==> src/rtl/pic_eep_pkg.sv <==
// Shared types and defaults for the PIC16F84 data-EEPROM responder.
// State encoding, default geometry/timing, and the counter width helper.
package pic_eep_pkg;

  typedef enum logic [1:0] {
    IDLE    = 2'd0,
    RD_WAIT = 2'd1,
    WR_PROG = 2'd2,
    DONE    = 2'd3
  } eep_state_e;

  localparam int DEF_ADDR_W       = 6;
  localparam int DEF_READ_LAT     = 2;
  localparam int DEF_WRITE_CYCLES = 16;

  function automatic int cnt_width(input int a, input int b);
    int m;
    m = (a > b) ? a : b;
    return $clog2(m) + 1;
  endfunction

endpackage

==> src/rtl/pic_eeprom_ctrl_if.sv <==
// Core <-> data-EEPROM request/acknowledge bus; master is the CPU core.
// Requests are levels, acks are single-cycle pulses.
interface pic_eeprom_ctrl_if;
  logic [7:0] eepadr;
  logic [7:0] eepdtout;
  logic       readeepreq;
  logic       writeeepreq;
  logic [7:0] eepdtin;
  logic       readeepack;
  logic       writeeepack;
  logic       existeeprom;
  logic       eep_busy;

  modport master (
    output eepadr, eepdtout, readeepreq, writeeepreq,
    input  eepdtin, readeepack, writeeepack, existeeprom, eep_busy
  );

  modport slave (
    input  eepadr, eepdtout, readeepreq, writeeepreq,
    output eepdtin, readeepack, writeeepack, existeeprom, eep_busy
  );
endinterface

==> src/rtl/pic_eeprom_ctrl_eep_array.sv <==
// Byte-wide 2**ADDR_W storage: synchronous write, registered read, 1-cycle read latency.
// No reset and no backpressure; contents survive controller reset.
module eep_array
  import pic_eep_pkg::*;
#(
  parameter int ADDR_W = DEF_ADDR_W
) (
  input  logic              clkin,
  input  logic              we,
  input  logic [ADDR_W-1:0] wr_addr,
  input  logic [7:0]        wr_dat,
  input  logic [ADDR_W-1:0] rd_addr,
  output logic [7:0]        rd_dat
);

  logic [7:0] mem [2**ADDR_W];

  always_ff @(posedge clkin) begin
    if (we) begin
      mem[wr_addr] <= wr_dat;
    end
    rd_dat <= mem[rd_addr];
  end

endmodule

==> src/rtl/pic_eeprom_ctrl.sv <==
// Data-EEPROM responder: read ack READ_LAT cycles, write ack WRITE_CYCLES cycles after acceptance.
// One operation at a time; requests are ignored while busy and in the DONE cycle.
module pic_eeprom_ctrl
  import pic_eep_pkg::*;
#(
  parameter int ADDR_W       = DEF_ADDR_W,
  parameter int READ_LAT     = DEF_READ_LAT,
  parameter int WRITE_CYCLES = DEF_WRITE_CYCLES
) (
  input  logic              clkin,
  input  logic              ponrst_n,
  pic_eeprom_ctrl_if.slave  eep
);

  localparam int CNT_W = cnt_width(READ_LAT, WRITE_CYCLES);
  localparam logic [CNT_W-1:0] RD_LOAD = CNT_W'(READ_LAT - 1);
  localparam logic [CNT_W-1:0] WR_LOAD = CNT_W'(WRITE_CYCLES - 1);

  eep_state_e        state;
  logic [CNT_W-1:0]  cnt;
  logic [ADDR_W-1:0] addr_q;
  logic [7:0]        data_q;
  logic [7:0]        dtin_q;
  logic              rd_ack_q;
  logic              wr_ack_q;
  logic              busy_q;

  logic              arr_we;
  logic [ADDR_W-1:0] arr_rd_addr;
  logic [7:0]        arr_rd_dat;
  logic              unused_adr_hi;

  // Upper address bits alias onto the array.
  assign unused_adr_hi = ^eep.eepadr[7:ADDR_W];

  // In IDLE the array is addressed straight from the bus so a READ_LAT of 1
  // still finds valid registered read data on the ack edge.
  assign arr_rd_addr = (state == IDLE) ? eep.eepadr[ADDR_W-1:0] : addr_q;
  assign arr_we      = (state == WR_PROG) && (cnt == '0);

  eep_array #(.ADDR_W(ADDR_W)) u_array (
    .clkin   (clkin),
    .we      (arr_we),
    .wr_addr (addr_q),
    .wr_dat  (data_q),
    .rd_addr (arr_rd_addr),
    .rd_dat  (arr_rd_dat)
  );

  always_ff @(posedge clkin or negedge ponrst_n) begin
    if (!ponrst_n) begin
      state    <= IDLE;
      cnt      <= '0;
      addr_q   <= '0;
      data_q   <= '0;
      dtin_q   <= '0;
      rd_ack_q <= 1'b0;
      wr_ack_q <= 1'b0;
      busy_q   <= 1'b0;
    end else begin
      rd_ack_q <= 1'b0;
      wr_ack_q <= 1'b0;
      case (state)
        IDLE: begin
          if (eep.writeeepreq) begin
            addr_q <= eep.eepadr[ADDR_W-1:0];
            data_q <= eep.eepdtout;
            cnt    <= WR_LOAD;
            busy_q <= 1'b1;
            state  <= WR_PROG;
          end else if (eep.readeepreq) begin
            addr_q <= eep.eepadr[ADDR_W-1:0];
            cnt    <= RD_LOAD;
            busy_q <= 1'b1;
            state  <= RD_WAIT;
          end
        end
        RD_WAIT: begin
          if (cnt == '0) begin
            dtin_q   <= arr_rd_dat;
            rd_ack_q <= 1'b1;
            state    <= DONE;
          end else begin
            cnt <= cnt - 1'b1;
          end
        end
        WR_PROG: begin
          if (cnt == '0) begin
            wr_ack_q <= 1'b1;
            state    <= DONE;
          end else begin
            cnt <= cnt - 1'b1;
          end
        end
        DONE: begin
          busy_q <= 1'b0;
          state  <= IDLE;
        end
        default: begin
          busy_q <= 1'b0;
          state  <= IDLE;
        end
      endcase
    end
  end

  assign eep.eepdtin     = dtin_q;
  assign eep.readeepack  = rd_ack_q;
  assign eep.writeeepack = wr_ack_q;
  assign eep.existeeprom = 1'b1;
  assign eep.eep_busy    = busy_q;

endmodule
==> src/flat_wrapper.sv <==
// flat-port wrapper written by rule: the top's interface ports become plain ports
module pic_eeprom_ctrl_flat import pic_eep_pkg::*;
#(
  parameter int ADDR_W       = DEF_ADDR_W,
  parameter int READ_LAT     = DEF_READ_LAT,
  parameter int WRITE_CYCLES = DEF_WRITE_CYCLES
)
  (clkin, ponrst_n, eep_eepadr, eep_eepdtout, eep_readeepreq, eep_writeeepreq, eep_eepdtin, eep_readeepack, eep_writeeepack, eep_existeeprom, eep_eep_busy);
  pic_eeprom_ctrl_if eep_i ();
  input  logic clkin;
  input  logic ponrst_n;
  input wire logic [$bits(eep_i.eepadr)-1:0] eep_eepadr;
  input wire logic [$bits(eep_i.eepdtout)-1:0] eep_eepdtout;
  input wire logic [$bits(eep_i.readeepreq)-1:0] eep_readeepreq;
  input wire logic [$bits(eep_i.writeeepreq)-1:0] eep_writeeepreq;
  output wire logic [$bits(eep_i.eepdtin)-1:0] eep_eepdtin;
  output wire logic [$bits(eep_i.readeepack)-1:0] eep_readeepack;
  output wire logic [$bits(eep_i.writeeepack)-1:0] eep_writeeepack;
  output wire logic [$bits(eep_i.existeeprom)-1:0] eep_existeeprom;
  output wire logic [$bits(eep_i.eep_busy)-1:0] eep_eep_busy;
  assign eep_i.eepadr = eep_eepadr;
  assign eep_i.eepdtout = eep_eepdtout;
  assign eep_i.readeepreq = eep_readeepreq;
  assign eep_i.writeeepreq = eep_writeeepreq;
  assign eep_eepdtin = eep_i.eepdtin;
  assign eep_readeepack = eep_i.readeepack;
  assign eep_writeeepack = eep_i.writeeepack;
  assign eep_existeeprom = eep_i.existeeprom;
  assign eep_eep_busy = eep_i.eep_busy;
  pic_eeprom_ctrl #(.ADDR_W(ADDR_W), .READ_LAT(READ_LAT), .WRITE_CYCLES(WRITE_CYCLES)) u_core (.clkin(clkin), .ponrst_n(ponrst_n), .eep(eep_i));
endmodule
==> config.mk <==
export PLATFORM = ihp-sg13g2
export DESIGN_NAME = pic_eeprom_ctrl_flat
export DESIGN_NICKNAME = d
export VERILOG_FILES = /design/src/rtl/pic_eep_pkg.sv /design/src/rtl/pic_eeprom_ctrl_if.sv /design/src/rtl/pic_eeprom_ctrl_eep_array.sv /design/src/rtl/pic_eeprom_ctrl.sv /design/src/flat_wrapper.sv
export SDC_FILE = /design/constraint.sdc
export NUM_CORES = 1
export LEC_CHECK = 0
export ABC_AREA = 0
export BUFFER_PORTS_ARGS = -buffer_cell sg13g2_buf_2
export CORE_UTILIZATION = 35
export DETAILED_ROUTE_END_ITERATION = 6
export PLACE_DENSITY = 0.5
export SLEW_MARGIN = 20
export SYNTH_ARGS = -nofsm -noshare
export SYNTH_HDL_FRONTEND = slang
export SYNTH_SLANG_ARGS = --single-unit
export TNS_END_PERCENT = 1
==> constraint.sdc <==
create_clock -name clkin -period 2.5 [get_ports clkin]
set_clock_uncertainty 0.2 [all_clocks]
set_input_delay 0.375 -clock clkin [delete_from_list [all_inputs] [get_ports clkin]]
set_output_delay 0.375 -clock clkin [all_outputs]
set_load 0.005 [all_outputs]
Yosys cells after proc, flatten, opt, wreduce, memory -nomap -nowiden
Memory sizes are Yosys's and may differ from the RTL's. A register that Yosys moved wholly into a read port is not among the register bits. Index checks and enable logic that the tools add are counted.

Flip-flop bits (word level): 32. Bits in latches: 0. Bits in writable memories: 512. Bits in read-only memories: 0. Input bits: 20. Word-level logic and storage cells: 48. Memories kept: 1.

$add $sub $neg: 1. Multiply operators: 0. Div/mod/pow operators: 0. Magnitude comparators: 0. Equality and inequality tests: 6. Shift operators: 0. Multiplexer cells: 19. Bitwise gates (word level): 0. Reductions and logical operators: 13.

Memory list: u_core.u_array.mem (words 64, width 8, read ports 1, clocked after memory_dff 1, write ports 1, RTL line pic_eeprom_ctrl_eep_array.sv:16) `logic [7:0] mem [2**ADDR_W];`.

Operators with widths (number): $mux 6 (3); $mux 5 (3); $pmux 5 s2 (1); $reduce_and 2->1 (5); $mux 1 (7); $mux 2 (3); $pmux 2 s3 (1); $reduce_bool 2->1 (3); $logic_not 5->1 (1); $sub 5x1->5 const B (1); $eq 2x2->1 const B (2); $ne 3x3->1 const B (1); $reduce_and 3->1 (1); $eq 2x1->1 const B (1); $logic_not 2->1 (1); $ne 2x1->1 const B (1); $ne 2x2->1 const B (1); $pmux 1 s2 (1); $reduce_or 2->1 (1); $logic_and 1x1->1 (1).

Depth between registers and ports, before layout
Gate-level depths: netlist of the first run.

Depth in word-level cells: 4. Gate-level depth with buffers: 13. Gate-level depth less buffers: 7.

Hierarchy
From an unflattened synthesis of the first run, not the netlist that was laid out.

Cells, all modules: 1737. Area, all modules: 47889.1 um^2.

Modules (own cells, without submodules): eep_array (instances 1, cells an instance 1619, area an instance 45289.2 um^2, seq. area each 25474.2 um^2); pic_eeprom_ctrl (instances 1, cells an instance 118, area an instance 2599.9 um^2, seq. area each 1567.6 um^2).

Worst setup path after synthesis of the first run
No wires, ideal clock.

Path type: register -> register. Start: register u_core.state[0]. End: register u_core.u_array.rd_dat[1] (read register of u_core.u_array.mem). Data arrival time: 1.444 ns. Required time: 2.181 ns. Path slack: 0.737 ns. Cell stages (with the launch flop): 13. Period minus slack after synthesis: 1.763 ns. Cell sequence: dfrbpq_1 -> buf_8 -> or2_1 -> buf_8 -> buf_16 -> mux2_2 -> buf_8 -> buf_16 -> mux2_1 -> a21o_1 -> a221oi_1 -> a22oi_1 -> a21o_1.

Cells in the longest elaborated chain, start to end: 2.

Ends and longest elaborated chain: start, declared (RTL line pic_eeprom_ctrl.sv:19) `eep_state_e state;`; start signal, assigned (RTL line pic_eeprom_ctrl.sv:52) `state <= IDLE;`; start signal, assigned (RTL line pic_eeprom_ctrl.sv:70) `state <= WR_PROG;`; start signal, assigned (RTL line pic_eeprom_ctrl.sv:75) `state <= RD_WAIT;`; $logic_not 2->1 (RTL line pic_eeprom_ctrl.sv:38) `assign arr_rd_addr = (state == IDLE) ? eep.eepadr[ADDR_W-1:0] : addr_q;`; $mux 6 (RTL line pic_eeprom_ctrl.sv:38); end, declared (RTL line pic_eeprom_ctrl_eep_array.sv:13) `output logic [7:0] rd_dat`.

Every way passes these cells. A chain may end at the register's enable or synchronous reset.

Worst setup path in the final report of the first run
Start: register u_core.state[1]. End: register u_core.u_array.rd_dat[5] (read register of u_core.u_array.mem).

The elaborated chain is that of the path after synthesis.

==> results of run 1 <==
-- critical path, delay by kind of cell (launching register included) --
family | cells | cell delay (ns)
buffers and inverters | 4 | 0.68
muxes | 2 | 0.50
AOI/OAI and AO/OA | 3 | 0.42
and+or+nand+nor | 2 | 0.31
DFF | 1 | 0.18
-- final cells by class --
cell class | instances | area, um2 | share of cell area
Sequential cell | 552 | 27000 | 0.460
Multi-Input combinational cell | 1392 | 19700 | 0.336
Timing Repair Buffer | 399 | 3510 | 0.0598
Tie cell | 521 | 3780 | 0.0644
Inverter | 46 | 252 | 0.00429
Clock buffer | 97 | 4400 | 0.0749
-- cells in the mapped netlist (all sizes together), types with 30 or more instances --
library cell and count:
nor2 85, a21oi 52, buf 257, mux2 677, o21ai 73, inv 46
a22oi 30, dfrbpq 552, nand3 61, a221oi 38, nand2 176
-- per-stage QoR --
stage / cell area [um2] / total power (uW) / hold slack, ns
4_1_cts: 58700 / 32900 / 0.0258
5_1_grt: 58700 / 34100 / 0.0339
3_3_place_gp: 54100 / 24300 / 0.0939
6_report: 58700 / 32800 / 0.0986
2_1_floorplan: 53700 / 20900 / 0.0773
3_5_place_dp: 54100 / 24400 / 0.0929
-- flip-flops by register name, indices dropped and copies added (netlist names), 2 cells and up --
register and count:
u_core.eep.eepdtin 8, u_core.state 2, u_core.data_q 8, u_core.addr_q 6
u_core.u_array.mem 512, u_core.cnt 5, u_core.u_array.rd_dat 8
-- power by group through the flow --
stage,registers [uW],clock network [uW],logic [uW]
after floorplan,14900,0,6060
after global routing,15300,8880,9890
after global placement,15300,0,9050
after detailed placement,15300,0,9100
final,15200,8490,9150
after CTS,15200,8540,9150
-- final timing paths --
| check | from | end | depth (start not counted) |
|---|---|---|---|
| worst max register to register | u_core.state[1]$_DFFE_PN0P_ | u_core.u_array.rd_dat[5]$_DFF_P_ | 11 |
| worst max-delay path | u_core.state[1]$_DFFE_PN0P_ | u_core.u_array.rd_dat[5]$_DFF_P_ | 11 |
| max in group asynchronous | ponrst_n | u_core.eep.eepdtin[6]$_DFFE_PN0P_ | 4 |
| min in group asynchronous | ponrst_n | u_core.addr_q[2]$_DFFE_PN0P_ | 2 |
| worst min register to register | u_core.eep.eep_busy$_DFFE_PN0P_ | u_core.eep.eep_busy$_DFFE_PN0P_ | 2 |
| worst min-delay path | u_core.eep.eep_busy$_DFFE_PN0P_ | u_core.eep.eep_busy$_DFFE_PN0P_ | 2 |
-- layer usage --
metal / vias up / routed length, um
Metal5: - / 74
Metal4: 4 / 3280
Metal3: 363 / 57400
Metal2: 8705 / 59700
Metal1: 9337 / -
-- timing repair --
| action | in CTS | in global routing |
|---|---|---|
| hold endpoints to repair | 13 | 0 |
| gates resized for setup | 0 | 4 |
| setup endpoints to repair | 0 | 5 |
| hold buffers | 11 | 0 |
-- cells by family after synthesis --
group	count (synthesis)
multiplexers	704
buffers and inverters	303
flip-flops	552
AND/OR/NAND/NOR	471
other	1
AO/OA/AOI/OAI	216
XOR/XNOR	1
==> flow_summary.json, run 1 <==
{
  "rows": 99,
  "grtUsagemetal2": 0.209,
  "cts_setup_buffers": 0,
  "period_needed_ns": 2.41,
  "critPathSlowestCell": "mux2_2",
  "syn_area_mm2": 0.0499,
  "grtUsagemetal4": 0.00166,
  "yosysUniqueCellTypes": 35,
  "htree_levels": 4,
  "crit_type": "reg -> reg",
  "clock_sinks": 552,
  "global_route.peak_usage_layer": "Metal2",
  "r2r_slack_ns": 0.09,
  "synth-seq-cells": 552,
  "synthToLayoutAreaGrowth_pct": 17.6,
  "dieArea_mm2": 0.170,
  "arrival_ns": 2.44,
  "final_max_slew_viol_count": 0,
  "clock_latency_ns": 0.35,
  "failed_checks": "max-fanout violations",
  "run_status": "finished with violations",
  "irDropWorstVdd_v": 0.0213,
  "most-common-layout-cells": "mux2_1 (675), dfrbpq_1 (552), tiehi (521)",
  "start_kind": "flip-flop",
  "use_metal3": 0.159,
  "numCtsBuffers": 86,
  "netSwitchingFraction": 0.272,
  "relSlewSlack": 0.755,
  "grt_use_total": 0.0915,
  "start_util": 0.354,
  "synth_xor_area_frac": 0.000291,
  "tightest_slew_ns": 0.614,
  "die_x_um": 413,
  "synthSimpleGateAreaFrac": 0.0820,
  "crit_chain": "or2_1 -> buf_4 -> mux2_2 -> buf_1 -> buf_1 -> mux2_1 -> a221oi_1 -> o21ai_1 -> nand3_1 -> o21ai_1 -> buf_2",
  "drive_gt1_frac": 0.0875,
  "synth_comb_area_leader": "multiplexers",
  "required_ns": 2.53,
  "critPathMaxFanout": 8,
  "synth.largest_area_cell": "dfrbpq_1",
  "clockBufferDepth": 3,
  "grt_pass1_wl_um": 171000,
  "first_global_vias": 19875,
  "hold_class": "reg -> reg",
  "io_buffers": 28,
  "end_kind": "flip-flop",
  "ant_nets": 0,
  "final_core_util": 0.416,
  "p_int_uw": 23900,
  "max_freq_mhz": 414,
  "drv_fanout": 1,
  "synth_top_area_frac": 0.541,
  "pwr-share-comb": 0.279,
  "ys_seq_area_frac": 0.541,
  "power_frac_seq": 0.463,
  "synth_compound_area_frac": 0.0461,
  "via_per_inst": 6.12,
  "vias": 18409,
  "overflow": 0,
  "n_fill_cell": 8282,
  "fin_nets": 3018,
  "yosysWarnings": 1,
  "maxCapViolCount": 0,
  "taps": 0,
  "clock-root-buffer": "buf_16",
  "grt_max_degree": 17,
  "power_density_mw_per_mm2": 559,
  "yosys_most_used_dff": "dfrbpq_1",
  "fin_crit_sh": 0.965,
  "detail_route.first_pass.iterations": 5,
  "dpl.hpwl_um": 90400,
  "layout.cells.non_filler": 3007,
  "dp_cells": 2899,
  "leakage_uw": 5.52,
  "cts_tree": "done",
  "setup_viol": 0,
  "place.gp.congestion": 0.463,
  "grt_setup_unrepaired": "yes",
  "die_h_um": 413,
  "hold_violations": 0,
  "antenna_cells": 0,
  "synthCells": 2248,
  "drt_iter0_drc": 1074,
  "slowest_delay_ns": 0.30,
  "routed_wl_um": 120000,
  "synth_area_leaders": "dfrbpq_1 (54%), mux2_1 (25%), nand2_1 (2.6%), mux4_1 (2.1%), buf_4 (2.0%)",
  "layout_commonest_cell": "mux2_1",
  "clock_power_share": 0.259,
  "dpl_worst_slack_ns": 0.0847,
  "layout_setup_ws_ns": 0.0873,
  "path_clk_slew_ns": 0.03,
  "tns_ns": 0,
  "wl_per_cell_um": 40.1,
  "postSynthAreaPerCell_um2": 22.2,
  "p_sw_uw": 8920,
  "synth_mux_area_frac": 0.267,
  "io-pin-count": 32,
  "antenna_found_initial": 0,
  "drc": 0,
  "core_mm2": 0.141
}
No activity file was read; power rests on OpenSTA's default activity.
==> run 2, diff against run 1 <==
- BUFFER_PORTS_ARGS: -buffer_cell sg13g2_buf_2 -> default
- DONT_BUFFER_PORTS: default -> 1
- MAX_ROUTING_LAYER: default -> Metal4
- PLACE_DENSITY: 0.5 -> 0.49
==> run 2 against run 1 <==
- the flow still finishes with violations (max-fanout violations)
- wire length is 1.1% higher
- critical path type unchanged
- flip-flop and latch count is the same
- worst setup slack better by 0.0076 ns
- combinational power increased by 2%
- count of clock-buffer cells in the layout unchanged
- sequential power about the same
- first-iteration DRC count decreased by 20%
- via count shrank 0.32%
- final area is essentially flat
- core utilization about the same
- register-to-register slack is essentially flat
- highest routed layer is now Metal4
- fmax rose by 0.31%
==> flow_summary.json, run 2 (same netlist as run 1, synthesis figures left out) <==
{
  "run_status": "finished with violations",
  "failed_checks": "max-fanout violations",
  "grt_pass1_wl_um": 173000,
  "start_util": 0.354,
  "setup_viol": 0,
  "taps": 0,
  "regMostFlops": "u_core.u_array.mem",
  "clock_power_share": 0.257,
  "grt_max_degree": 31,
  "htree_levels": 4,
  "leakage_uw": 5.51,
  "ant_nets": 0,
  "tightest_slew_ns": 0.611,
  "max_freq_mhz": 416,
  "crit_type": "reg -> reg",
  "power_density_mw_per_mm2": 561,
  "path_clk_slew_ns": 0.02,
  "hp-start": "u_core.u_array.mem[15][7]$_DFFE_PP_",
  "cts_tree": "done",
  "antenna_found_initial": 1,
  "relSlewSlack": 0.756,
  "min_to": "u_core.u_array.mem[15][7]$_DFFE_PP_",
  "drive_gt1_frac": 0.0863,
  "via_per_inst": 6.14,
  "n_fill_cell": 8344,
  "r2r-end": "u_core.u_array.rd_dat[0]$_DFF_P_",
  "final_area_mm2": 0.0588,
  "dpl_worst_slack_ns": -0.0173,
  "irDropWorstVdd_v": 0.0136,
  "detail_route.first_pass.iterations": 4,
  "routed_wl_um": 122000,
  "dpl_cell_area_mm2": 0.0540,
  "place.gp.congestion": 0.594,
  "hold_violations": 0,
  "first_global_vias": 20040,
  "rows": 99,
  "pwr-share-comb": 0.283,
  "io-pin-count": 32,
  "worstHoldPathCells": 2,
  "layout_setup_ws_ns": 0.0948,
  "io_buffers": 0,
  "core_mm2": 0.141,
  "die_h_um": 413,
  "r2r_slack_ns": 0.09,
  "cts_setup_buffers": 0,
  "clock_sinks": 552,
  "start_kind": "flip-flop",
  "critPathMaxFanout": 8,
  "dr_wl_metal3_um": 58800,
  "power_frac_seq": 0.460,
  "final_max_slew_viol_count": 0,
  "required_ns": 2.52,
  "fin_nets": 3002,
  "tns_ns": 0,
  "p_sw_uw": 8930,
  "clock-root-buffer": "buf_16",
  "arrival_ns": 2.43,
  "drc": 0,
  "vias": 18351,
  "largest_reg_flops": 512,
  "fin_crit_sh": 0.962,
  "maxCapViolCount": 0,
  "dieArea_mm2": 0.170,
  "clock_latency_ns": 0.35,
  "hold_class": "reg -> reg",
  "drt-metal2-wl_um": 60400,
  "regToRegStartpoint": "u_core.state[0]$_DFFE_PN0P_",
  "synthToLayoutAreaGrowth_pct": 17.7,
  "dpl.hpwl_um": 90600,
  "drt_iter0_drc": 860,
  "drv_fanout": 1,
  "end_kind": "flip-flop",
  "route.metal4.wl_um": 2580,
  "most-common-layout-cells": "mux2_1 (675), dfrbpq_1 (552), tiehi (521)",
  "p_int_uw": 24100,
  "wl_per_cell_um": 40.7,
  "antenna_cells": 0,
  "die_x_um": 413,
  "r2r_cells": 11,
  "numCtsBuffers": 86,
  "grt_use_total": 0.127,
  "final_core_util": 0.416,
  "overflow": 0,
  "layout_commonest_cell": "mux2_1",
  "clockBufferDepth": 3,
  "period_needed_ns": 2.41,
  "netSwitchingFraction": 0.271
}
## run 2: worst max-delay path by stage
| stage | endpoint | start | slack [ns] | cells past startpoint |
|---|---|---|---|---|
| finish | u_core.u_array.rd_dat[0]$_DFF_P_ | u_core.state[0]$_DFFE_PN0P_ | 0.09 | 11 |
| global route | u_core.u_array.rd_dat[1]$_DFF_P_ | u_core.state[0]$_DFFE_PN0P_ | -0.001 | 12 |
| CTS | u_core.u_array.rd_dat[5]$_DFF_P_ | u_core.state[0]$_DFFE_PN0P_ | 0.07 | 11 |
| detailed placement | u_core.u_array.rd_dat[1]$_DFF_P_ | u_core.state[0]$_DFFE_PN0P_ | -0.02 | 10 |
| global placement | u_core.u_array.rd_dat[1]$_DFF_P_ | u_core.state[0]$_DFFE_PN0P_ | 0.03 | 10 |
| floorplan | u_core.u_array.rd_dat[1]$_DFF_P_ | u_core.state[0]$_DFFE_PN0P_ | 0.74 | 12 |
## run 2: metal layers
layer	vias up	global-route usage	part of all wire
Metal2	8754	0.208	0.50
Metal3	284	0.161	0.48
Metal4	0	0.00360	0.021
Metal1	9313	-	-
Metal5	-	-	0
## run 2: worst max-delay path, stage by stage, from the launching register on
cell      delay [ns]
dfrbpq_1        0.20
or2_2           0.24
buf_8           0.12
mux2_2          0.20
buf_2           0.21
buf_2           0.19
buf_4           0.15
mux2_1          0.18
a21oi_1         0.08
nand4_1         0.21
a21oi_1         0.12
a21o_1          0.16
## run 2: layout make-up
class	count	area (um2)	share of cell area
Multi-Input combinational cell	1392	19700	0.336
Timing Repair Buffer	383	3570	0.0608
Tie cell	521	3780	0.0643
Sequential cell	552	27000	0.460
Clock buffer	97	4400	0.0748
Inverter	46	252	0.00429
## run 2: power by group through the flow
stage / logic [uW] / registers [uW] / clock network, uW
floorplan: 6060 / 14900 / 0
global placement: 9260 / 15200 / 0
detailed placement: 9300 / 15300 / 0
CTS: 9370 / 15200 / 8530
global route: 10100 / 15300 / 8850
finish: 9340 / 15200 / 8460
## run 2: repair_timing
item                                   CTS  global route
gates cloned                             0             0
hold buffers                            16             3
gates resized for setup                  2             2
setup endpoints to repair                3            15
endpoints found under the hold margin   37             3
## run 2: metrics by stage
stage                     total power (uW)  hold WS [ns]  std cells
after floorplan                      20900        0.0773       2768
after global placement               24500        0.0897       2872
after detailed placement             24600        0.0931       2872
after CTS                            33100       0.00507       2985
after global routing                 34300        0.0508       2991
final                                33000         0.107       2991
